Note: the PDK is modified. The flow below ran on IHP SG13G2 with a modified .lib file, in which the cells' delays, pin capacitances and power were randomly rescaled. The results are therefore not those of the original IHP SG13G2. The other PDK files (.lef, .gds, wire RC) are unchanged.

<file path="config.mk">
export PLATFORM = ihp-sg13g2
export DESIGN_NAME = ahb_bus_arbiter_flat
export DESIGN_NICKNAME = d
export VERILOG_FILES = /design/src/rtl/ahb_bus_arbiter_if.sv /design/src/rtl/ahb_bus_arbiter.sv /design/src/flat_wrapper.sv
export SDC_FILE = /design/constraint.sdc
export NUM_CORES = 1
export LEC_CHECK = 0
export BUFFER_PORTS_ARGS = -buffer_cell sg13g2_buf_2
export CORE_AREA = 20 20 225 228
export DETAILED_ROUTE_END_ITERATION = 16
export DIE_AREA = 0 0 245 248
export GPL_TIMING_DRIVEN = 0
export LIB_FILES = /design/modified/sg13g2_stdcell_typ_1p20V_25C.lib
export MAX_ROUTING_LAYER = Metal4
export SETUP_SLACK_MARGIN = 0.2
export SLEW_MARGIN = 5
export SYNTH_ARGS = -nofsm -noshare
export SYNTH_HDL_FRONTEND = slang
export SYNTH_SLANG_ARGS = --single-unit
</file>
<file path="constraint.sdc">
create_clock -name clk -period 2.35 [get_ports clk]
set_input_delay 0.47 -clock clk [delete_from_list [all_inputs] [get_ports clk]]
set_output_delay 0.47 -clock clk [all_outputs]
set_load 0.05 [all_outputs]
</file>
<file path="src/rtl/ahb_bus_arbiter_if.sv">
// ahb_bus_arbiter_if: per-master request/AHB bundle on one side, the shared AHB master port on the other.
interface ahb_bus_arbiter_if #(
    parameter int NUM_MASTERS = 3,
    parameter int ADDR_W      = 64,
    parameter int DATA_W      = 64
) ();
    localparam int OWNER_W = $clog2(NUM_MASTERS);
    logic [NUM_MASTERS-1:0]        m_bus_req;
    logic [NUM_MASTERS-1:0]        m_bus_ack;
    logic [NUM_MASTERS*ADDR_W-1:0] m_haddr;
    logic [NUM_MASTERS-1:0]        m_hwrite;
    logic [NUM_MASTERS*4-1:0]      m_hsize;
    logic [NUM_MASTERS*3-1:0]      m_hburst;
    logic [NUM_MASTERS*4-1:0]      m_hprot;
    logic [NUM_MASTERS*2-1:0]      m_htrans;
    logic [NUM_MASTERS-1:0]        m_hmastlock;
    logic [NUM_MASTERS*DATA_W-1:0] m_hwdata;
    logic                          m_hready;
    logic                          m_hresp;
    logic                          m_hreset_n;
    logic [DATA_W-1:0]             m_hrdata;
    logic [ADDR_W-1:0]             haddr;
    logic                          hwrite;
    logic [3:0]                    hsize;
    logic [2:0]                    hburst;
    logic [3:0]                    hprot;
    logic [1:0]                    htrans;
    logic                          hmastlock;
    logic [DATA_W-1:0]             hwdata;
    logic                          hready;
    logic                          hresp;
    logic                          hreset_n;
    logic [DATA_W-1:0]             hrdata;
    logic [OWNER_W-1:0]            owner_id;
    logic                          bus_busy;

    // The arbiter sits on the slave side of the masters' requests
    modport slave (
        input  m_bus_req, m_haddr, m_hwrite, m_hsize, m_hburst, m_hprot, m_htrans, m_hmastlock, m_hwdata,
        input  hready, hresp, hreset_n, hrdata,
        output m_bus_ack, m_hready, m_hresp, m_hreset_n, m_hrdata,
        output haddr, hwrite, hsize, hburst, hprot, htrans, hmastlock, hwdata, owner_id, bus_busy
    );

    modport master (
        output m_bus_req, m_haddr, m_hwrite, m_hsize, m_hburst, m_hprot, m_htrans, m_hmastlock, m_hwdata,
        output hready, hresp, hreset_n, hrdata,
        input  m_bus_ack, m_hready, m_hresp, m_hreset_n, m_hrdata,
        input  haddr, hwrite, hsize, hburst, hprot, htrans, hmastlock, hwdata, owner_id, bus_busy
    );
endinterface

</file>
<file path="src/rtl/ahb_bus_arbiter.sv">
// ahb_bus_arbiter: round-robin N-master AHB arbiter muxing address phase by owner and data phase by dph_owner.
module ahb_bus_arbiter #(
    parameter int NUM_MASTERS = 3,
    parameter int ADDR_W      = 64,
    parameter int DATA_W      = 64
) (
    input logic              clk,
    input logic              rst_n,
    ahb_bus_arbiter_if.slave bus
);
    localparam int OWNER_W = $clog2(NUM_MASTERS);

    typedef enum logic [1:0] {IDLE, OWN, DRAIN} state_t;

    state_t             r_state, w_next_state;
    logic [OWNER_W-1:0] r_owner, r_last, r_dph_owner;
    logic [OWNER_W-1:0] w_next_owner, w_next_last, w_winner;
    logic               r_dph_active, w_own, w_any;
    int                 w_best;

    logic [ADDR_W-1:0] w_addr  [NUM_MASTERS];
    logic [DATA_W-1:0] w_wdata [NUM_MASTERS];
    logic [3:0]        w_size  [NUM_MASTERS];
    logic [2:0]        w_burst [NUM_MASTERS];
    logic [3:0]        w_prot  [NUM_MASTERS];
    logic [1:0]        w_trans [NUM_MASTERS];

    for (genvar g = 0; g < NUM_MASTERS; g++) begin : g_split
        assign w_addr[g]  = bus.m_haddr[g*ADDR_W +: ADDR_W];
        assign w_wdata[g] = bus.m_hwdata[g*DATA_W +: DATA_W];
        assign w_size[g]  = bus.m_hsize[g*4 +: 4];
        assign w_burst[g] = bus.m_hburst[g*3 +: 3];
        assign w_prot[g]  = bus.m_hprot[g*4 +: 4];
        assign w_trans[g] = bus.m_htrans[g*2 +: 2];
    end

    // Rotation distance from last_owner+1; the nearest requester wins, so indices >= NUM_MASTERS never appear
    always_comb begin
        w_best   = NUM_MASTERS;
        w_winner = '0;
        for (int i = 0; i < NUM_MASTERS; i++) begin
            if (bus.m_bus_req[i] && (i + NUM_MASTERS - 1 - int'(r_last)) % NUM_MASTERS < w_best) begin
                w_best   = (i + NUM_MASTERS - 1 - int'(r_last)) % NUM_MASTERS;
                w_winner = OWNER_W'(i);
            end
        end
    end

    assign w_any = |bus.m_bus_req;
    assign w_own = r_state == OWN;

    always_comb begin
        w_next_state = r_state;
        w_next_owner = r_owner;
        w_next_last  = r_last;
        case (r_state)
            IDLE: begin
                w_next_state = w_any ? OWN : IDLE;
                w_next_owner = w_any ? w_winner : r_owner;
            end
            OWN: begin
                if (!bus.m_bus_req[r_owner] && !bus.m_hmastlock[r_owner]) begin
                    w_next_state = DRAIN;
                    w_next_last  = r_owner;
                end
            end
            DRAIN: begin
                if (bus.hready) begin
                    w_next_state = w_any ? OWN : IDLE;
                    w_next_owner = w_any ? w_winner : r_owner;
                end
            end
            default: w_next_state = IDLE;
        endcase
    end

    always_ff @(posedge clk) begin
        if (!rst_n) begin
            r_state      <= IDLE;
            r_owner      <= '0;
            r_last       <= OWNER_W'(NUM_MASTERS - 1);
            r_dph_active <= 1'b0;
            r_dph_owner  <= '0;
        end else begin
            r_state <= w_next_state;
            r_owner <= w_next_owner;
            r_last  <= w_next_last;
            if (bus.hready) begin
                r_dph_active <= w_own && bus.htrans[1];
                r_dph_owner  <= r_owner;
            end
        end
    end

    assign bus.m_bus_ack  = w_own ? (NUM_MASTERS'(1) << r_owner) : '0;
    assign bus.haddr      = w_own ? w_addr[r_owner] : '0;
    assign bus.hwrite     = w_own & bus.m_hwrite[r_owner];
    assign bus.hsize      = w_own ? w_size[r_owner] : '0;
    assign bus.hburst     = w_own ? w_burst[r_owner] : '0;
    assign bus.hprot      = w_own ? w_prot[r_owner] : '0;
    assign bus.htrans     = w_own ? w_trans[r_owner] : 2'b00;
    assign bus.hmastlock  = w_own & bus.m_hmastlock[r_owner];
    assign bus.hwdata     = r_dph_active ? w_wdata[r_dph_owner] : '0;
    assign bus.m_hready   = bus.hready;
    assign bus.m_hresp    = bus.hresp;
    assign bus.m_hreset_n = bus.hreset_n;
    assign bus.m_hrdata   = bus.hrdata;
    assign bus.owner_id   = r_owner;
    assign bus.bus_busy   = r_state != IDLE;
endmodule

</file>
<file path="src/flat_wrapper.sv">
// flat-port wrapper written by rule: the top's interface ports become plain ports
module ahb_bus_arbiter_flat 
#(
    parameter int NUM_MASTERS = 3,
    parameter int ADDR_W      = 64,
    parameter int DATA_W      = 64
)
  (clk, rst_n, bus_m_bus_req, bus_m_haddr, bus_m_hwrite, bus_m_hsize, bus_m_hburst, bus_m_hprot, bus_m_htrans, bus_m_hmastlock, bus_m_hwdata, bus_hready, bus_hresp, bus_hreset_n, bus_hrdata, bus_m_bus_ack, bus_m_hready, bus_m_hresp, bus_m_hreset_n, bus_m_hrdata, bus_haddr, bus_hwrite, bus_hsize, bus_hburst, bus_hprot, bus_htrans, bus_hmastlock, bus_hwdata, bus_owner_id, bus_bus_busy);
  ahb_bus_arbiter_if #(.NUM_MASTERS(NUM_MASTERS), .ADDR_W(ADDR_W), .DATA_W(DATA_W)) bus_i ();
  input logic clk;
  input logic rst_n;
  input wire logic [$bits(bus_i.m_bus_req)-1:0] bus_m_bus_req;
  input wire logic [$bits(bus_i.m_haddr)-1:0] bus_m_haddr;
  input wire logic [$bits(bus_i.m_hwrite)-1:0] bus_m_hwrite;
  input wire logic [$bits(bus_i.m_hsize)-1:0] bus_m_hsize;
  input wire logic [$bits(bus_i.m_hburst)-1:0] bus_m_hburst;
  input wire logic [$bits(bus_i.m_hprot)-1:0] bus_m_hprot;
  input wire logic [$bits(bus_i.m_htrans)-1:0] bus_m_htrans;
  input wire logic [$bits(bus_i.m_hmastlock)-1:0] bus_m_hmastlock;
  input wire logic [$bits(bus_i.m_hwdata)-1:0] bus_m_hwdata;
  input wire logic [$bits(bus_i.hready)-1:0] bus_hready;
  input wire logic [$bits(bus_i.hresp)-1:0] bus_hresp;
  input wire logic [$bits(bus_i.hreset_n)-1:0] bus_hreset_n;
  input wire logic [$bits(bus_i.hrdata)-1:0] bus_hrdata;
  output wire logic [$bits(bus_i.m_bus_ack)-1:0] bus_m_bus_ack;
  output wire logic [$bits(bus_i.m_hready)-1:0] bus_m_hready;
  output wire logic [$bits(bus_i.m_hresp)-1:0] bus_m_hresp;
  output wire logic [$bits(bus_i.m_hreset_n)-1:0] bus_m_hreset_n;
  output wire logic [$bits(bus_i.m_hrdata)-1:0] bus_m_hrdata;
  output wire logic [$bits(bus_i.haddr)-1:0] bus_haddr;
  output wire logic [$bits(bus_i.hwrite)-1:0] bus_hwrite;
  output wire logic [$bits(bus_i.hsize)-1:0] bus_hsize;
  output wire logic [$bits(bus_i.hburst)-1:0] bus_hburst;
  output wire logic [$bits(bus_i.hprot)-1:0] bus_hprot;
  output wire logic [$bits(bus_i.htrans)-1:0] bus_htrans;
  output wire logic [$bits(bus_i.hmastlock)-1:0] bus_hmastlock;
  output wire logic [$bits(bus_i.hwdata)-1:0] bus_hwdata;
  output wire logic [$bits(bus_i.owner_id)-1:0] bus_owner_id;
  output wire logic [$bits(bus_i.bus_busy)-1:0] bus_bus_busy;
  assign bus_i.m_bus_req = bus_m_bus_req;
  assign bus_i.m_haddr = bus_m_haddr;
  assign bus_i.m_hwrite = bus_m_hwrite;
  assign bus_i.m_hsize = bus_m_hsize;
  assign bus_i.m_hburst = bus_m_hburst;
  assign bus_i.m_hprot = bus_m_hprot;
  assign bus_i.m_htrans = bus_m_htrans;
  assign bus_i.m_hmastlock = bus_m_hmastlock;
  assign bus_i.m_hwdata = bus_m_hwdata;
  assign bus_i.hready = bus_hready;
  assign bus_i.hresp = bus_hresp;
  assign bus_i.hreset_n = bus_hreset_n;
  assign bus_i.hrdata = bus_hrdata;
  assign bus_m_bus_ack = bus_i.m_bus_ack;
  assign bus_m_hready = bus_i.m_hready;
  assign bus_m_hresp = bus_i.m_hresp;
  assign bus_m_hreset_n = bus_i.m_hreset_n;
  assign bus_m_hrdata = bus_i.m_hrdata;
  assign bus_haddr = bus_i.haddr;
  assign bus_hwrite = bus_i.hwrite;
  assign bus_hsize = bus_i.hsize;
  assign bus_hburst = bus_i.hburst;
  assign bus_hprot = bus_i.hprot;
  assign bus_htrans = bus_i.htrans;
  assign bus_hmastlock = bus_i.hmastlock;
  assign bus_hwdata = bus_i.hwdata;
  assign bus_owner_id = bus_i.owner_id;
  assign bus_bus_busy = bus_i.bus_busy;
  ahb_bus_arbiter #(.NUM_MASTERS(NUM_MASTERS), .ADDR_W(ADDR_W), .DATA_W(DATA_W)) u_core (.clk(clk), .rst_n(rst_n), .bus(bus_i));
endmodule
</file>
<file path="ihp-sg13g2_excerpts/config.mk">
# Excerpt of ihp-sg13g2/config.mk
# The design's config.mk overrides what is set with ?=.
export DONT_USE_CELLS += \
sg13g2_lgcp_1 \
sg13g2_sighold \
sg13g2_slgcp_1 \
sg13g2_dfrbp_2
export IO_PLACER_V ?= Metal2
export IO_PLACER_H ?= Metal3
export CORE_MARGIN ?= 17.5
export PLACE_DENSITY ?= 0.65
export MIN_ROUTING_LAYER    ?= Metal2
export MAX_ROUTING_LAYER    ?= Metal5
</file>
<file path="ihp-sg13g2_excerpts/tech.lef">
# Excerpt of ihp-sg13g2/lef/sg13g2_tech.lef
LAYER Metal2
  TYPE ROUTING ;
  DIRECTION VERTICAL ;
  PITCH 0.48 ;
  WIDTH 0.20 ;
END Metal2
LAYER Metal3
  TYPE ROUTING ;
  DIRECTION HORIZONTAL ;
  PITCH 0.42 ;
  WIDTH 0.20 ;
END Metal3
LAYER Metal4
  TYPE ROUTING ;
  DIRECTION VERTICAL ;
  PITCH 0.48 ;
  WIDTH 0.20 ;
END Metal4
LAYER Metal5
  TYPE ROUTING ;
  DIRECTION HORIZONTAL ;
  PITCH 0.42 ;
  WIDTH 0.20 ;
END Metal5
# Excerpt of ihp-sg13g2/lef/sg13g2_stdcell.lef
SITE CoreSite
  CLASS CORE ;
  SIZE 0.48 BY 3.78 ;
END CoreSite
</file>
<file path="ihp-sg13g2_excerpts/setRC.tcl">
# Excerpt of ihp-sg13g2/setRC.tcl
# Resistance in kohm and capacitance in pF, per um of wire. Final timing uses extracted values instead.
set_layer_rc -layer Metal2 -resistance 2.53519E-03 -capacitance 1.69121E-04
set_layer_rc -layer Metal3 -resistance 1.54329E-03 -capacitance 1.82832E-04
set_layer_rc -layer Metal4 -resistance 6.31424E-04 -capacitance 1.66454E-04
set_layer_rc -layer Metal5 -resistance 6.84051E-04 -capacitance 8.57431E-05
set_wire_rc -signal -resistance 2.07259E-03 -capacitance 1.73072E-04
set_wire_rc -clock -resistance 2.48603E-03 -capacitance 1.44812E-04
</file>
<file path="ihp-sg13g2_excerpts/modified/cells.lib">
/* modified .lib: these are not the original PDK's values */
/* Excerpt of the modified library that the flow read. Cells: for some kinds of gate, the type with
   the most instances after synthesis of run 1. It also covers part of the worst setup path after
   synthesis of run 1. Delay tables are given for some arcs of that path, cut to the rows and
   columns near its slews and loads. Of an arc's conditions, only those that set its delay on the
   path are kept. The other tables are samples, cut to their first index points. Other cells,
   attributes and tables are omitted. */
/* /design/modified/sg13g2_stdcell_typ_1p20V_25C.lib (modified) */
library (sg13g2_stdcell_typ_1p20V_25C) {
  delay_model : table_lookup;
  capacitive_load_unit (1,pf);
  leakage_power_unit : "1pW";
  time_unit : "1ns";
  voltage_unit : "1V";
  input_threshold_pct_fall : 50;
  input_threshold_pct_rise : 50;
  nom_voltage : 1.2;
  output_threshold_pct_fall : 50;
  output_threshold_pct_rise : 50;
  slew_lower_threshold_pct_fall : 20;
  slew_lower_threshold_pct_rise : 20;
  slew_upper_threshold_pct_fall : 80;
  slew_upper_threshold_pct_rise : 80;
  power_lut_template (POWER_7x7ds1) {
    variable_1 : input_transition_time;
    variable_2 : total_output_net_capacitance;
  }
  lu_table_template (TIMING_DELAY_7x7ds1) {
    variable_1 : input_net_transition;
    variable_2 : total_output_net_capacitance;
  }
  cell (sg13g2_a22oi_1) {
    area : 10.8486;
    cell_leakage_power : 58.3233;
    pin (Y) {
      direction : "output";
      function : "!((A1*A2)+(B1*B2))";
      timing () {
        related_pin : "A2";
        timing_sense : negative_unate;
        timing_type : combinational;
        when : "(A1 * B1)";
        cell_fall (TIMING_DELAY_7x7ds1) {
          index_1 ("0.0186, 0.0966, 0.174");
          index_2 ("0.001, 0.0234");
          values ( \
            "0.0614455, 0.182057", \
            "0.0997853, 0.229469", \
            "0.125869, 0.270947" \
          );
        }
      }
      internal_power () {
        related_pin : "B2";
        rise_power (POWER_7x7ds1) {
          index_1 ("0.0186, 0.0966");
          index_2 ("0.001, 0.0234");
          values ( \
            "0.00332402, 0.0036379", \
            "0.00298387, 0.00334745" \
          );
        }
      }
    }
    pin (A1) {
      direction : "input";
      capacitance : 0.00415884;
      rise_capacitance : 0.00412796;
      fall_capacitance : 0.00418971;
    }
    pin (A2) {
      direction : "input";
      capacitance : 0.00414822;
      rise_capacitance : 0.00421706;
      fall_capacitance : 0.0040794;
    }
    pin (B1) {
      direction : "input";
      capacitance : 0.00407075;
      rise_capacitance : 0.00425457;
      fall_capacitance : 0.00388694;
    }
    pin (B2) {
      direction : "input";
      capacitance : 0.00404062;
      rise_capacitance : 0.00412558;
      fall_capacitance : 0.00395568;
    }
  }
  cell (sg13g2_and4_1) {
    area : 14.5152;
    cell_leakage_power : 59.2445;
    pin (X) {
      direction : "output";
      function : "(A*B*C*D)";
      timing () {
        related_pin : "A";
        timing_sense : positive_unate;
        timing_type : combinational;
        cell_rise (TIMING_DELAY_7x7ds1) {
          index_1 ("0.0186, 0.0966, 0.174");
          index_2 ("0.001, 0.0234, 0.039");
          values ( \
            "0.135402, 0.234013, 0.288239", \
            "0.171193, 0.270621, 0.324751", \
            "0.200426, 0.300945, 0.355435" \
          );
        }
      }
    }
    pin (A) {
      direction : "input";
      capacitance : 0.00253565;
      rise_capacitance : 0.00252135;
      fall_capacitance : 0.00254996;
    }
    pin (B) {
      direction : "input";
      capacitance : 0.0026705;
      rise_capacitance : 0.00270738;
      fall_capacitance : 0.0026336;
    }
    pin (C) {
      direction : "input";
      capacitance : 0.00266557;
      rise_capacitance : 0.00271242;
      fall_capacitance : 0.00261873;
    }
    pin (D) {
      direction : "input";
      capacitance : 0.00267409;
      rise_capacitance : 0.00273104;
      fall_capacitance : 0.00261713;
    }
  }
  cell (sg13g2_buf_1) {
    area : 7.2576;
    cell_leakage_power : 44.1268;
    pin (X) {
      direction : "output";
      function : "A";
      internal_power () {
        related_pin : "A";
        rise_power (POWER_7x7ds1) {
          index_1 ("0.0186, 0.0966");
          index_2 ("0.001, 0.0234, 0.039");
          values ( \
            "0.00582871, 0.00624691, 0.00623617", \
            "0.00555191, 0.00589469, 0.00597303" \
          );
        }
      }
    }
    pin (A) {
      direction : "input";
      capacitance : 0.00230866;
      rise_capacitance : 0.00233858;
      fall_capacitance : 0.00227873;
    }
  }
  cell (sg13g2_buf_2) {
    area : 9.072;
    pin (X) {
      direction : "output";
      function : "A";
      timing () {
        related_pin : "A";
        timing_sense : positive_unate;
        timing_type : combinational;
        cell_rise (TIMING_DELAY_7x7ds1) {
          index_1 ("0.0186, 0.0966");
          index_2 ("0.001, 0.0468");
          values ( \
            "0.0639179, 0.14387", \
            "0.1066, 0.187784" \
          );
        }
      }
    }
    pin (A) {
      direction : "input";
      capacitance : 0.00267165;
      rise_capacitance : 0.00271626;
      fall_capacitance : 0.00262703;
    }
  }
  cell (sg13g2_buf_8) {
    area : 23.5872;
    pin (X) {
      direction : "output";
      function : "A";
      timing () {
        related_pin : "A";
        timing_sense : positive_unate;
        timing_type : combinational;
        cell_rise (TIMING_DELAY_7x7ds1) {
          index_1 ("0.174, 0.3294");
          index_2 ("0.001, 0.1872");
          values ( \
            "0.134835, 0.221452", \
            "0.175382, 0.267087" \
          );
        }
      }
    }
    pin (A) {
      direction : "input";
      capacitance : 0.0087371;
      rise_capacitance : 0.00888303;
      fall_capacitance : 0.00859117;
    }
  }
  cell (sg13g2_dfrbpq_1) {
    area : 48.9888;
    cell_leakage_power : 239.943;
    pin (Q) {
      direction : "output";
      function : "IQ";
      timing () {
        related_pin : "CLK";
        timing_sense : non_unate;
        timing_type : rising_edge;
        cell_rise (TIMING_DELAY_7x7ds1) {
          index_1 ("0.0186, 0.0966");
          index_2 ("0.039, 0.0648, 0.108");
          values ( \
            "0.323144, 0.410825, 0.556666", \
            "0.369823, 0.457068, 0.603006" \
          );
        }
      }
    }
    pin (CLK) {
      direction : "input";
      capacitance : 0.00351749;
      rise_capacitance : 0.00377107;
      fall_capacitance : 0.00322165;
    }
    pin (D) {
      direction : "input";
      capacitance : 0.00180292;
      rise_capacitance : 0.0017901;
      fall_capacitance : 0.00181574;
    }
    pin (RESET_B) {
      direction : "input";
      capacitance : 0.00646006;
      rise_capacitance : 0.00647267;
      fall_capacitance : 0.00644954;
    }
    ff (IQ,IQN) {
      clear : "RESET_B'";
      clocked_on : "CLK";
      next_state : "D";
    }
  }
  cell (sg13g2_inv_1) {
    area : 5.4432;
    cell_leakage_power : 39.062;
    pin (Y) {
      direction : "output";
      function : "!(A)";
      timing () {
        related_pin : "A";
        timing_sense : negative_unate;
        timing_type : combinational;
        cell_rise (TIMING_DELAY_7x7ds1) {
          index_1 ("0.0186, 0.0966, 0.174");
          index_2 ("0.001, 0.0234");
          values ( \
            "0.0355769, 0.146872", \
            "0.0689118, 0.220366", \
            "0.0855646, 0.278582" \
          );
        }
      }
    }
    pin (A) {
      direction : "input";
      capacitance : 0.00352696;
      rise_capacitance : 0.00359062;
      fall_capacitance : 0.00346332;
    }
  }
  cell (sg13g2_mux2_1) {
    area : 18.144;
    cell_leakage_power : 187.218;
    pin (X) {
      direction : "output";
      function : "(!S*A0)+(S*A1)";
      timing () {
        related_pin : "A0";
        timing_sense : positive_unate;
        timing_type : combinational;
        cell_rise (TIMING_DELAY_7x7ds1) {
          index_1 ("0.0186, 0.0966");
          index_2 ("0.001, 0.0234, 0.039");
          values ( \
            "0.102647, 0.1944, 0.252074", \
            "0.148788, 0.240974, 0.298773" \
          );
        }
      }
      internal_power () {
        related_pin : "S";
        rise_power (POWER_7x7ds1) {
          index_1 ("0.0186, 0.0966");
          index_2 ("0.001, 0.0234");
          values ( \
            "0.00798756, 0.00832249", \
            "0.00790718, 0.00822512" \
          );
        }
      }
    }
    pin (A0) {
      direction : "input";
      capacitance : 0.00297519;
      rise_capacitance : 0.00302062;
      fall_capacitance : 0.00292975;
    }
    pin (A1) {
      direction : "input";
      capacitance : 0.00308653;
      rise_capacitance : 0.00313178;
      fall_capacitance : 0.00304128;
    }
    pin (S) {
      direction : "input";
      capacitance : 0.00540383;
      rise_capacitance : 0.00545335;
      fall_capacitance : 0.00535431;
    }
  }
  cell (sg13g2_nand2_1) {
    area : 7.2576;
    cell_leakage_power : 52.8096;
    pin (Y) {
      direction : "output";
      function : "!(A*B)";
      timing () {
        related_pin : "A";
        timing_sense : negative_unate;
        timing_type : combinational;
        cell_rise (TIMING_DELAY_7x7ds1) {
          index_1 ("0.0186, 0.0966");
          index_2 ("0.001, 0.0234, 0.039");
          values ( \
            "0.025217, 0.0964149, 0.144407", \
            "0.0485132, 0.143759, 0.193463" \
          );
        }
      }
    }
    pin (A) {
      direction : "input";
      capacitance : 0.00279935;
      rise_capacitance : 0.00283981;
      fall_capacitance : 0.00275889;
    }
    pin (B) {
      direction : "input";
      capacitance : 0.00288878;
      rise_capacitance : 0.00300315;
      fall_capacitance : 0.00277439;
    }
  }
  cell (sg13g2_nor2_1) {
    area : 7.2576;
    cell_leakage_power : 47.2664;
    pin (Y) {
      direction : "output";
      function : "!(A+B)";
      timing () {
        related_pin : "B";
        timing_sense : negative_unate;
        timing_type : combinational;
        cell_rise (TIMING_DELAY_7x7ds1) {
          index_1 ("0.0966, 0.174, 0.3294");
          index_2 ("0.039, 0.0648");
          values ( \
            "0.328587, 0.495217", \
            "0.36728, 0.533831", \
            "0.4433, 0.615149" \
          );
        }
      }
    }
    pin (A) {
      direction : "input";
      capacitance : 0.00294946;
      rise_capacitance : 0.00292181;
      fall_capacitance : 0.0029771;
    }
    pin (B) {
      direction : "input";
      capacitance : 0.00283149;
      rise_capacitance : 0.00290299;
      fall_capacitance : 0.00275998;
    }
  }
  cell (sg13g2_o21ai_1) {
    area : 9.072;
    cell_leakage_power : 54.4552;
    pin (Y) {
      direction : "output";
      function : "!((A1+A2)*B1)";
      timing () {
        related_pin : "A1";
        timing_sense : negative_unate;
        timing_type : combinational;
        cell_rise (TIMING_DELAY_7x7ds1) {
          index_1 ("0.0186, 0.0966");
          index_2 ("0.001, 0.0234");
          values ( \
            "0.116304, 0.389111", \
            "0.165906, 0.445496" \
          );
        }
      }
    }
    pin (A1) {
      direction : "input";
      capacitance : 0.00468645;
      rise_capacitance : 0.00481521;
      fall_capacitance : 0.0045577;
    }
    pin (A2) {
      direction : "input";
      capacitance : 0.00464343;
      rise_capacitance : 0.00490328;
      fall_capacitance : 0.00438359;
    }
    pin (B1) {
      direction : "input";
      capacitance : 0.00446139;
      rise_capacitance : 0.00458647;
      fall_capacitance : 0.0043363;
    }
  }
  cell (sg13g2_or2_1) {
    area : 9.072;
    cell_leakage_power : 73.5328;
    pin (X) {
      direction : "output";
      function : "(A+B)";
      timing () {
        related_pin : "A";
        timing_sense : positive_unate;
        timing_type : combinational;
        cell_rise (TIMING_DELAY_7x7ds1) {
          index_1 ("0.0186, 0.0966, 0.174");
          index_2 ("0.001, 0.0234, 0.039");
          values ( \
            "0.065949, 0.143139, 0.193956", \
            "0.109431, 0.187233, 0.238111", \
            "0.137471, 0.216291, 0.267122" \
          );
        }
      }
    }
    pin (A) {
      direction : "input";
      capacitance : 0.00237;
      rise_capacitance : 0.00236093;
      fall_capacitance : 0.00237906;
    }
    pin (B) {
      direction : "input";
      capacitance : 0.00220524;
      rise_capacitance : 0.002255;
      fall_capacitance : 0.00215546;
    }
  }
  cell (sg13g2_tiehi) {
    area : 7.2576;
    cell_leakage_power : 24.3878;
    pin (L_HI) {
      direction : "output";
      function : "1";
    }
  }
}
</file>
# results with the modified .lib
## Word-level counts from Yosys, hierarchy flattened

Cells that the tools add are included.

- Memories: 0
- Memory bits (writable): 0
- Register bits after elaboration: 9
- Output and inout bits: 216
- Input port bits: 501
- Bits in latches: 0
- Logic and storage cells: 82
- ROM bits: 0

- Divide/modulo/power cells: 3
- Muxes and demuxes: 42
- $lt $le $gt $ge: 6
- Add/sub/neg operators: 3
- $mul: 0
- Reduce and logical (&&, ||, !) cells: 14
- Eq/ne operators: 4
- Bitwise operators: 4
- Shift-type cells: 1

Operators with widths:

| cell | count |
|---|---|
| 64-bit 2-to-1 mux | 6 |
| 64-bit binary-select mux with 2-bit select | 2 |
| 32-bit by 3-bit remainder unit with 32-bit output, second input constant | 3 |
| 32-bit < comparator | 2 |
| 32-bit 2-to-1 mux | 2 |
| 32-bit by 3-bit < comparator with 1-bit output, second input constant | 1 |
| 4-bit 2-to-1 mux | 6 |
| 4-bit binary-select mux with 2-bit select | 2 |
| 2-bit 2-to-1 mux | 8 |
| 3-bit 2-to-1 mux | 4 |
| 1-bit binary-select mux with 2-bit select | 3 |
| 3-bit binary-select mux with 2-bit select | 1 |
| 3-bit greater-or-equal comparator, second input constant | 2 |
| 2-bit inverter with 3-bit output | 2 |
| 2-bit one-hot mux with 3 select lines | 1 |
| 2-bit AND reduction | 3 |
| 2-bit by 2-bit subtractor with 3-bit output, first input constant | 2 |
| 1-bit logical AND | 5 |
| 1-bit 2-to-1 mux | 5 |
| 2-bit binary-select mux with 2-bit select | 1 |
| 2-bit != test, second input constant | 2 |
| 2-bit one-hot mux with 2 select lines | 1 |
| 2-bit nonzero test | 2 |
| 3-bit by 2-bit subtractor with 4-bit output, first input constant | 1 |
| other kinds (8) | 10 |

## Depth between registers and ports, before layout

Gate-level depths: netlist of run 1.

- Word-level depth: 14
- Gate-level depth with buffers: 7
- Gate-level depth less buffers: 4

## Worst setup path after synthesis of run 1

OpenSTA, ideal clock, no wires.

- Path kind: register to output
- From: reg u_core.r_owner[1] (netlist: u_core.bus.owner_id[1])
- To: out bus_haddr[33]
- Arrival: 1.607 ns
- Buffers on the path: 4
- Required time: 1.880 ns
- Setup slack: 0.273 ns
- Cell stages (with the launch flop): 8
- Cells stage by stage: dfrbpq_1 buf_8 nor2b_1 buf_4 buf_4 buf_2 a22oi_1 nor2_1

- Word-level cells in the longest chain between the ends: 5

Ends and longest elaborated chain:

| element | line | source |
|---|---|---|
| start, declared | ahb_bus_arbiter.sv:16 | `logic [OWNER_W-1:0] r_owner, r_last, r_dph_owner;` |
| start signal, assigned | ahb_bus_arbiter.sv:86 | `r_owner <= w_next_owner;` |
| 2-bit inverter with 3-bit output (implied by the code) | ahb_bus_arbiter.sv:96 | `assign bus.haddr = w_own ? w_addr[r_owner] : '0;` |
| 64-bit binary-select mux with 2-bit select | ahb_bus_arbiter.sv:96 |  |
| 64-bit 2-to-1 mux (implied by the code) (2 in series) | ahb_bus_arbiter.sv:96 |  |
| 64-bit 2-to-1 mux | ahb_bus_arbiter.sv:96 |  |
| end, declared | flat_wrapper.sv:30 | `output wire logic [$bits(bus_i.haddr)-1:0] bus_haddr;` |

No other way between the ends. The select of a mux whose other input is x is not followed.

## Worst setup path after layout of run 1

- From: reg u_core.r_owner[0] (netlist: u_core.bus.owner_id[0])
- To: out bus_haddr[47]

The elaborated chain is that of the path after synthesis.

## Cells and area after synthesis of run 1, for the excerpt's cell types

Instances and area:

| library cell | count | area of all instances (um^2) |
|---|---|---|
| mux2_1 | 146 | 2649.0 |
| a22oi_1 | 143 | 1551.3 |
| buf_1 | 112 | 812.9 |
| nor2_1 | 82 | 595.1 |
| buf_2 | 21 | 190.5 |
| dfrbpq_1 | 9 | 440.9 |
| nand2_1 | 8 | 58.1 |
| inv_1 | 3 | 16.3 |
| buf_8 | 2 | 47.2 |
| o21ai_1 | 2 | 18.1 |
| or2_1 | 2 | 18.1 |
| and4_1 | 1 | 14.5 |
| tiehi | 1 | 7.3 |
| types not in the excerpt (13) | 96 | 899.9 |
| all cells | 628 | 7319.3 |

## Cell delays on the worst setup path before layout of run 1

OpenSTA, ideal clock, no wires.

- Path kind: register to output
- Launch clock arrival: 0.0000 ns

Arc by arc:

| library cell | pins | transitions | input transition (ns) | load capacitance (pF) | arc delay (ns) |
|---|---|---|---|---|---|
| dfrbpq_1 | CLK to Q | rise to rise | 0.0000 | 0.0589 | 0.3797 |
| buf_8 | A to X | rise to rise | 0.2993 | 0.0208 | 0.1772 |
| nor2b_1 | B_N to Y | rise to rise | 0.0422 | 0.0039 | 0.1112 |
| buf_4 | A to X | rise to rise | 0.0613 | 0.0248 | 0.1291 |
| buf_4 | A to X | rise to rise | 0.0492 | 0.0377 | 0.1338 |
| buf_2 | A to X | rise to rise | 0.0625 | 0.0422 | 0.1604 |
| a22oi_1 | A2 to Y | rise to fall | 0.1089 | 0.0028 | 0.1143 |
| nor2_1 | B to Y | fall to rise | 0.1000 | 0.0500 | 0.4013 |

- Arrival: 1.6069 ns
- Required time: 1.8800 ns
- Setup slack: 0.2731 ns

# results with the modified .lib
==> results of run 1 <==
## registers in the layout, indices dropped and copies added, names as in the netlist
register / flops
u_core.r_state: 2
u_core.bus.owner_id: 2
u_core.r_last: 2
u_core.r_dph_owner: 2
u_core.r_dph_active: 1
## placed cells by master, fill, tap and decap left out, types with 2 or more instances in the layout
| master | n |
|---|---|
| nand2b_1 | 7 |
| nand4_1 | 2 |
| buf_16 | 2 |
| buf_4 | 43 |
| inv_1 | 2 |
| tiehi | 9 |
| buf_1 | 130 |
| mux2_2 | 3 |
| nor2_1 | 59 |
| a21oi_1 | 5 |
| dfrbpq_1 | 7 |
| nor3_1 | 5 |
| nand2_1 | 8 |
| mux2_1 | 143 |
| nor2b_1 | 62 |
| a22oi_1 | 143 |
| o21ai_1 | 2 |
| inv_2 | 2 |
| or2_1 | 2 |
| dfrbpq_2 | 2 |
| buf_2 | 629 |
| buf_8 | 56 |
| nor2_2 | 23 |
| nor2b_2 | 6 |
## stage by stage
step | instance area (µm²) | TNS [ps] | std cells | power [mW]
after floorplan | 7380 | 0 | 636 | 1.12
after global placement | 13300 | 0 | 1284 | 1.67
after detailed placement | 13700 | -9690 | 1347 | 1.72
after CTS | 14500 | 0 | 1356 | 1.96
after global routing | 15100 | 0 | 1359 | 2.13
final | 15100 | 0 | 1359 | 2.04
## report_power, final
part,internal [mW],total (mW),switching (mW)
logic,0.708,1.59,0.878
clock network,0.111,0.160,0.0484
registers,0.292,0.298,0.00577
## layer usage
metal | vias to the layer above | global-route usage, % | routed length (µm)
Metal5 | - | - | 0
Metal3 | 322 | 17.7 | 24400
Metal4 | 0 | 1.12 | 3060
Metal2 | 3570 | 24.2 | 25100
Metal1 | 3676 | - | -
## final cells by class
cell class	instances	area [µm²]
fill	2789	26600
timing repair buffer	719	7400
multi-input combinational	477	5880
buffer	137	1200
sequential	9	445
clock buffer	4	85.3
tie	9	65.3
inverter	4	25.4
## kinds of logic (layout without fill, tap and decap cells)
| logic type | Yosys count | in the layout | share of synthesized area (%) |
|---|---|---|---|
| AND/OR/NAND/NOR | 180 | 180 | 20.4 |
| AO/OA/AOI/OAI | 151 | 151 | 22.3 |
| multiplexers | 146 | 146 | 36.2 |
| buffers and inverters | 141 | 864 | 15.1 |
| flip-flops | 9 | 9 | 6.02 |
| other | 1 | 9 | 0.0992 |
## worst max-delay path, stage by stage, from the launching register on
cell	delay (ps)
dfrbpq_2	270
buf_8	120
buf_8	90
buf_16	90
buf_2	120
buf_8	120
mux2_1	230
a22oi_1	190
nor2_2	90
buf_8	120
## synthesized netlist by cell type (3+ instances only)
library cell,instances
mux2_1,146
buf_2,21
a22oi_1,143
dfrbpq_1,9
a21oi_1,5
nor3_1,5
nor2_1,82
nand2_1,8
nor2b_1,68
nand2b_1,7
buf_1,112
inv_1,3
## worst paths after layout
| kind | to | slack [ps] | depth (start not counted) |
|---|---|---|---|
| setup reg to reg | u_core.r_last[1] | 650 | 7 |
| setup / recovery | bus_haddr[47] | 290 | 9 |
| hold / removal | u_core.r_dph_owner[0] | 420 | 2 |
| hold reg to reg | u_core.r_dph_owner[0] | 420 | 2 |
## timing repair
action | 4_1_cts | 5_1_grt
pin swaps | 5 | 11
endpoints found under the setup margin | 133 | 127
setup buffers | 5 | 3
hold buffers | 0 | 0
resized for setup | 136 | 98
==> results.py, run 1 <==
metrics = {
    "status": {
        "run_status": "complete, no violations",
    },
    "sta": {
        "drv_fanout": 0,
        "finalHoldViolCount": 0,
        "layout_min_cycle_time_ps": 2060,
        "slew_headroom_pct": 85.8,
        "whs_ps": 421,
        "fmax_mhz": 485,
        "skew_ps": 0.738,
        "setup_ws_ps": 287,
        "slew_violations": 0,
        "setup_violations": 0,
        "worstMarginPinSlew_ps": 357,
        "timing.final.crit_share_pct": 87.8,
        "rsz0062_at_grt": "false",
    },
    "yosys": {
        "yosysSeqAreaShare_pct": 6.02,
        "synth.distinct_cells": 26,
        "synth_top_area_share_pct": 36.2,
        "synth_area_mm2": 0.00732,
        "ys.flop_type": "dfrbpq_1",
        "ys_seq_elements": 9,
        "ys_warn_count": 1,
        "syn_inst": 628,
        "synth_area_leaders": "mux2_1 (36%), a22oi_1 (21%), buf_1 (11%)",
        "syn_avg_cell_area_um2": 11.7,
        "yosys.area.top_type": "mux2_1",
    },
    "floorplan": {
        "io_pins": 717,
        "die_width_um": 245,
        "start_util_pct": 17.5,
        "taps": 0,
        "row_count": 54,
        "fp.dieH_um": 248,
        "die_area_mm2": 0.0608,
        "core_mm2": 0.0417,
    },
    "grt": {
        "grt-ovfl-total": 0,
        "grt_max_degree": 9,
        "antenna_found_initial": 0,
        "grt_first_pass_wirelength_mm": 69.6,
        "grt_pass1_vias": 7780,
        "grt_usage_pct": 14.7,
    },
    "worst_setup_path": {
        "cp.required_ps": 1880,
        "worstSetupEndpointType": "output port",
        "reg2reg_from": "u_core.bus.owner_id[0]",
        "path_max_fanout": 8,
        "crit_start": "u_core.bus.owner_id[0]",
        "worstPathArrival_ps": 1590,
        "critPathLaunchType": "flop",
        "worstSetupPathType": "flop to output port",
    },
    "clocking": {
        "cts_tree": "done",
        "h-tree-depth": 1,
        "clock_path_buffers": 2,
        "clockRootBuffer": "buf_8",
        "cts_buffers": 3,
        "insertion_delay_ps": 140,
        "clkSinkCount": 9,
        "path_clk_slew_ps": 30,
    },
    "detailed_routing": {
        "first_iter_violations": 488,
        "routedWlPerCell_um": 38.7,
        "viasPerCell": 5.57,
        "drc": 0,
        "drtAntennaViolNets": 0,
        "drtPass1Iterations": 4,
        "wl_mm": 52.6,
        "vias": 7568,
    },
    "finish": {
        "layout-drive-gt1-share_pct": 56.4,
        "final_util_pct": 36.2,
        "diodes": 0,
        "nets": 1861,
        "area_delta_synth_final_pct": 106,
    },
    "place": {
        "hpwl_mm": 47.8,
        "post-place-ws_ps": -324,
        "routabilityCongestion": 0.873,
        "io_buffers": 648,
    },
    "flow_run": {
        "maxCapViolCount": 0,
    },
    "power": {
        "power.leakage_nw": 765,
        "peakVddDrop_uv": 5830,
        "power.density_mw_per_mm2": 135,
    },
    "hold_path": {
        "hold_class": "flop to flop",
        "worstHoldStart": "u_core.r_dph_owner[0]",
    },
}
(Power assumes the default switching activity.)
==> run 2: changes to the inputs <==
--- a/config.mk
+++ b/config.mk
@@ -12,6 +12,7 @@
 export GPL_TIMING_DRIVEN = 0
 export LIB_FILES = /design/modified/sg13g2_stdcell_typ_1p20V_25C.lib
 export MAX_ROUTING_LAYER = Metal4
+export PLACE_DENSITY = 0.58
 export SETUP_SLACK_MARGIN = 0.2
 export SLEW_MARGIN = 5
 export SYNTH_ARGS = -nofsm -noshare
# results with the modified .lib
==> run 2 against run 1 <==
Critical path type unchanged. Register-to-register slack better by 230 ps. Wire length is 4.6% lower. Sequential share of layout area hardly changed. First-iteration DRC count is 1.2% lower. Worst hold slack better by 13 ps. Cell area is 1.3% lower. Non-clock buffer count is 8 lower. Critical endpoint is now bus_haddr[13]. Final cell count is 0.59% lower.
==> results.py, run 2 (same netlist as run 1, synthesis figures left out) <==
metrics = {
    "detailed_routing": {
        "vias": 7327,
        "top_layer": "Metal4",
        "first_iter_violations": 482,
        "drtAntennaViolNets": 0,
        "metal2_length_mm": 24.5,
        "drtPass1Iterations": 4,
        "routedWlPerCell_um": 37.2,
        "drc": 0,
        "wl_mm": 50.2,
        "wl_metal3_mm": 23.8,
        "viasPerCell": 5.42,
        "route.metal4.wl_mm": 1.92,
    },
    "power": {
        "seqPwrFrac_pct": 14.8,
        "p_sw_share_pct": 45.3,
        "p_sw_mw": 0.906,
        "peakVddDrop_uv": 3310,
        "power.density_mw_per_mm2": 134,
        "power.leakage_nw": 767,
        "pwr-share-comb_pct": 77.3,
        "clockPowerShare_pct": 7.8,
        "p_int_mw": 1.10,
    },
    "finish": {
        "layout_commonest_cell": "buf_2",
        "area_delta_synth_final_pct": 103,
        "layout-drive-gt1-share_pct": 55.6,
        "nets": 1853,
        "final_util_pct": 35.7,
        "diodes": 0,
        "layout_common_cells": "buf_2 (623), mux2_1 (144), a22oi_1 (143)",
        "fillers": 2815,
    },
    "worst_setup_path": {
        "cp.required_ps": 1880,
        "worstSetupPathType": "flop to output port",
        "worstPathArrival_ps": 1610,
        "critPathLaunchType": "flop",
        "worstSetupEndpointType": "output port",
        "crit_slowest_cell": "dfrbpq_2",
        "cpMostUsedCell": "buf_8",
        "path_cells": "buf_8 -> buf_2 -> buf_8 -> buf_4 -> buf_8 -> mux2_1 -> a22oi_1 -> nor2_1 -> buf_2",
        "slowest_delay_ps": 240,
        "path_max_fanout": 8,
    },
    "clocking": {
        "insertion_delay_ps": 140,
        "cts_tree": "done",
        "cts_setup_buffers": 0,
        "cts_buffers": 3,
        "ctsHoldBuffers": 0,
        "h-tree-depth": 1,
        "path_clk_slew_ps": 30,
        "clock_path_buffers": 2,
        "clkSinkCount": 9,
        "clockRootBuffer": "buf_8",
    },
    "grt": {
        "grt_usage_pct": 14.1,
        "antenna_found_initial": 0,
        "grt_first_pass_wirelength_mm": 67.4,
        "grt_pass1_vias": 7806,
        "grt_max_degree": 9,
        "grt-ovfl-total": 0,
    },
    "sta": {
        "setup_violations": 0,
        "layout_min_cycle_time_ps": 2080,
        "drv_fanout": 0,
        "slew_violations": 0,
        "fin_setup_tns_ps": 0,
        "timing.final.crit_share_pct": 88.7,
        "skew_ps": 1.52,
        "fmax_mhz": 480,
        "finalHoldViolCount": 0,
        "rsz0062_at_grt": "true",
        "worstMarginPinSlew_ps": 402,
        "slew_headroom_pct": 84.0,
    },
    "place": {
        "hpwl_mm": 45.5,
        "io_buffers": 648,
        "routabilityCongestion": 0.868,
    },
    "floorplan": {
        "core_mm2": 0.0417,
        "die_area_mm2": 0.0608,
        "die_width_um": 245,
        "io_pins": 717,
        "fp.dieH_um": 248,
        "taps": 0,
        "row_count": 54,
        "start_util_pct": 17.5,
    },
    "flow_run": {
        "maxCapViolCount": 0,
    },
    "status": {
        "run_status": "complete, no violations",
    },
    "hold_path": {
        "hold_class": "flop to flop",
    },
}
-- run 2: worst paths after layout --
check | from | end | slack, ps | cells past startpoint
worst min-delay path | u_core.r_dph_owner[0] | u_core.r_dph_owner[0] | 430 | 2
worst max register to register | u_core.bus.owner_id[0] | u_core.r_last[1] | 880 | 5
worst min register to register | u_core.r_dph_owner[0] | u_core.r_dph_owner[0] | 430 | 2
worst max-delay path | u_core.bus.owner_id[0] | bus_haddr[13] | 270 | 9
-- run 2: timing repair --
| item | 4_1_cts | 5_1_grt |
|---|---|---|
| pin swaps | 0 | 6 |
| endpoints found under the setup margin | 130 | 114 |
| resized for setup | 116 | 94 |
-- run 2: metrics by stage --
step | power (mW) | instance area, µm² | hold slack (ps) | setup slack (ps) | std cells
finish | 2.00 | 14900 | 434 | 265 | 1351
global route | 2.09 | 14900 | 484 | 182 | 1351
CTS | 1.93 | 14300 | 434 | 202 | 1351
detailed placement | 1.71 | 13700 | 423 | -165 | 1347
global placement | 1.66 | 13300 | 412 | 272 | 1284
floorplan | 1.12 | 7380 | 363 | 273 | 636
-- run 2: power by group through the flow --
stage / clock network (mW) / registers [mW] / logic (mW)
2_1_floorplan: 0 / 0.301 / 0.823
3_3_place_gp: 0 / 0.299 / 1.36
3_5_place_dp: 0 / 0.299 / 1.41
4_1_cts: 0.159 / 0.297 / 1.47
5_1_grt: 0.167 / 0.298 / 1.63
6_report: 0.157 / 0.297 / 1.55
-- run 2: worst max-delay path, delay by kind of cell, from the launching register on --
| family | cells | cell delay (ps) |
|---|---|---|
| AND/OR/NAND/NOR | 1 | 80 |
| AO/OA/AOI/OAI | 1 | 180 |
| buffers and inverters | 6 | 750 |
| flip-flops | 1 | 240 |
| multiplexers | 1 | 220 |
-- run 2: layout make-up --
class | instances | area [µm²] | area share (%)
plain buffers | 137 | 1160 | 7.80
clock buffers | 4 | 85.3 | 0.572
inverters | 4 | 25.4 | 0.170
multi-input cells | 477 | 5850 | 39.3
flip-flops and latches | 9 | 443 | 2.97
tie cells | 9 | 65.3 | 0.438
repair buffers | 711 | 7270 | 48.8
-- run 2: layer usage --
metal   vias to the layer above  global-route usage (%)
Metal4                        0                   0.600
Metal2                     3457                    23.3
Metal5                        -                       -
Metal3                      206                    17.4
Metal1                     3664                       -
==> run 3: changes to the inputs <==
--- a/config.mk
+++ b/config.mk
@@ -5,10 +5,11 @@
 export SDC_FILE = /design/constraint.sdc
 export NUM_CORES = 1
 export LEC_CHECK = 0
+export ABC_AREA = 1
 export BUFFER_PORTS_ARGS = -buffer_cell sg13g2_buf_2
-export CORE_AREA = 20 20 225 228
+export CORE_AREA = 20 20 223 226
 export DETAILED_ROUTE_END_ITERATION = 16
-export DIE_AREA = 0 0 245 248
+export DIE_AREA = 0 0 243 246
 export GPL_TIMING_DRIVEN = 0
 export LIB_FILES = /design/modified/sg13g2_stdcell_typ_1p20V_25C.lib
 export MAX_ROUTING_LAYER = Metal4
# results with the modified .lib
==> run 3 against run 2 <==
Critical path depth did not move. Synthesized cell count up 29%. Cell area decreased by 4.2%. Clock-buffer cell count unchanged. Synthesized area decreased by 2.0%. Total power rose by 21%. Wire length is 3.1% higher.
==> results.py, run 3 <==
metrics = {
    "status": {
        "run_status": "complete, no violations",
    },
    "place": {
        "hpwl_mm": 47.4,
        "io_buffers": 650,
        "placed_area_mm2": 0.0136,
        "dp_cells": 1528,
        "routabilityCongestion": 0.832,
    },
    "yosys": {
        "synth_top_area_share_pct": 21.1,
        "syn_avg_cell_area_um2": 8.89,
        "syn_inst": 808,
        "synth_area_leaders": "nor2_1 (21%), nand2_1 (17%), a21oi_1 (12%)",
        "yosys.area.top_type": "nor2_1",
        "synth.distinct_cells": 24,
        "yosysSeqAreaShare_pct": 6.14,
        "synthMostInstantiatedCell": "nor2_1",
        "ys.flop_type": "dfrbpq_1",
        "ys_seq_elements": 9,
        "ys_warn_count": 1,
        "synth_common_cells": "nor2_1 (209), nand2_1 (172), a21oi_1 (94)",
        "synth_area_mm2": 0.00718,
    },
    "finish": {
        "layout_common_cells": "buf_2 (678), nor2_1 (200), nand2_1 (172)",
        "layout_commonest_cell": "buf_2",
        "fillers": 2913,
        "fin_cells": 1538,
        "nets": 2040,
        "diodes": 0,
        "area_delta_synth_final_pct": 98.8,
        "final_area_mm2": 0.0143,
        "layout-drive-gt1-share_pct": 51.4,
        "final_util_pct": 35.2,
    },
    "sta": {
        "skew_ps": 1.00,
        "whs_ps": 381,
        "timing.final.crit_share_pct": 88.9,
        "finalHoldViolCount": 0,
        "slew_violations": 0,
        "rsz0062_at_grt": "true",
        "slew_headroom_pct": 89.2,
        "layout_min_cycle_time_ps": 2090,
        "worstMarginPinSlew_ps": 271,
        "setup_violations": 0,
        "drv_fanout": 0,
        "fmax_mhz": 479,
    },
    "detailed_routing": {
        "drtPass1Iterations": 4,
        "wl_mm": 51.7,
        "vias": 8126,
        "viasPerCell": 5.28,
        "drc": 0,
        "first_iter_violations": 570,
        "routedWlPerCell_um": 33.6,
        "drtAntennaViolNets": 0,
    },
    "power": {
        "p_sw_share_pct": 51.4,
        "power.density_mw_per_mm2": 169,
        "peakVddDrop_uv": 4910,
        "p_int_mw": 1.17,
        "total_power_mw": 2.42,
        "p_sw_mw": 1.24,
        "clockPowerShare_pct": 6.6,
        "seqPwrFrac_pct": 13.0,
        "pwr-share-comb_pct": 80.4,
        "power.leakage_nw": 730,
    },
    "floorplan": {
        "taps": 0,
        "start_util_pct": 17.7,
        "fp.dieH_um": 246,
        "die_area_mm2": 0.0598,
        "core_mm2": 0.0406,
        "io_pins": 717,
        "row_count": 53,
        "die_width_um": 243,
    },
    "worst_setup_path": {
        "slowest_delay_ps": 250,
        "crit_end": "bus_hburst[0]",
        "worstPathArrival_ps": 1620,
        "critPathLaunchType": "flop",
        "r2r_slack_ps": 1080,
        "cp_num_cells": 9,
        "worstSetupEndpointType": "output port",
        "crit_family": "buffers and inverters",
        "cp.required_ps": 1880,
        "timing.critical_path.buf_inv": 5,
        "crit_slowest_cell": "dfrbpq_2",
        "worstSetupPathType": "flop to output port",
        "reg2reg_to": "u_core.r_dph_active",
        "path_max_fanout": 8,
        "crit_start": "u_core.bus.owner_id[1]",
        "r2r_cells": 8,
        "path_cells": "buf_16 -> nor2_2 -> nor2b_2 -> buf_4 -> buf_4 -> buf_2 -> nand2_1 -> nand3_1 -> buf_2",
        "reg2reg_from": "u_core.bus.owner_id[1]",
    },
    "grt": {
        "grt_usage_pct": 14.6,
        "antenna_found_initial": 0,
        "grt_pass1_vias": 8361,
        "grt_first_pass_wirelength_mm": 69.4,
        "grt-ovfl-total": 0,
        "grt_max_degree": 9,
    },
    "flow_run": {
        "maxCapViolCount": 0,
    },
    "clocking": {
        "clkSinkCount": 9,
        "ctsHoldBuffers": 0,
        "h-tree-depth": 1,
        "clockRootBuffer": "buf_8",
        "cts_buffers": 3,
        "insertion_delay_ps": 140,
        "clock_path_buffers": 2,
        "path_clk_slew_ps": 30,
        "cts_tree": "done",
    },
    "hold_path": {
        "hold_class": "flop to flop",
    },
}
## run 3: cell types whose count changed after synthesis, moves of 8 or more
cell     previous run  this run
inv_1               3        11
buf_4               2        22
nor3_1              5        69
a21oi_1             5        94
buf_1             112        77
mux2_1            146         0
nand2_1             8       172
nand3_1             1        46
a22oi_1           143        39
nor2b_1            68         5
nor2_1             82       209
## run 3: cell type report
cell class / instances / area, µm² / area share [%]
tie: 9 / 65.3 / 0.457
timing repair buffer: 718 / 6840 / 47.9
inverter: 16 / 114 / 0.801
multi-input combinational: 649 / 5370 / 37.6
buffer: 133 / 1350 / 9.48
sequential: 9 / 445 / 3.11
clock buffer: 4 / 85.3 / 0.597
## run 3: logic make-up (layout without fill, tap and decap cells)
| logic type | after synthesis | in the layout | share of synthesized area [%] |
|---|---|---|---|
| AO/OA/AOI/OAI | 135 | 135 | 18.2 |
| other | 1 | 9 | 0.101 |
| buffers and inverters | 149 | 871 | 19.8 |
| AND/OR/NAND/NOR | 514 | 514 | 55.7 |
| flip-flops | 9 | 9 | 6.14 |
## run 3: what timing repair did
| action | 4_1_cts | 5_1_grt |
|---|---|---|
| pin swaps | 3 | 6 |
| setup buffers | 0 | 6 |
| setup endpoints to repair | 120 | 111 |
| resized for setup | 59 | 67 |
## run 3: tightest hold or removal path, stage by stage, from the launching register on
cell and delay [ps]:
dfrbpq_1 220, nand2_1 50, nand3_1 60
## run 3: worst min path at each step
stage / start / endpoint / slack, ps / depth (start not counted)
6_report: u_core.r_last[1] / u_core.r_last[1] / 380 / 2
4_1_cts: u_core.r_last[1] / u_core.r_last[1] / 390 / 2
5_1_grt: u_core.r_dph_active / u_core.r_dph_active / 430 / 2
3_5_place_dp: u_core.r_last[1] / u_core.r_last[1] / 380 / 2
2_1_floorplan: u_core.r_last[1] / u_core.r_last[1] / 350 / 2
3_3_place_gp: u_core.r_last[1] / u_core.r_last[1] / 380 / 2
## run 3: metal layers
metal	track usage [%]	wire [µm]	part of all wire [%]	vias to the layer above
Metal1	-	-	-	4043
Metal2	24.6	25200	49	3812
Metal3	17.9	24100	47	271
Metal4	0.451	2530	4.9	0
Metal5	-	0	0	-
## run 3: power by group through the flow
stage	combinational, mW	clock [mW]	sequential, mW
final	1.94	0.158	0.315
after detailed placement	1.83	0	0.317
after global routing	2.05	0.166	0.316
after CTS	1.87	0.161	0.316
after floorplan	1.10	0	0.322
after global placement	1.77	0	0.317
## run 3: per-stage QoR
step                      TNS [ps]  setup slack (ps)
final                            0               262
after global routing             0               177
after CTS                        0               205
after detailed placement      -132             -52.3
after global placement           0               386
after floorplan                  0               347
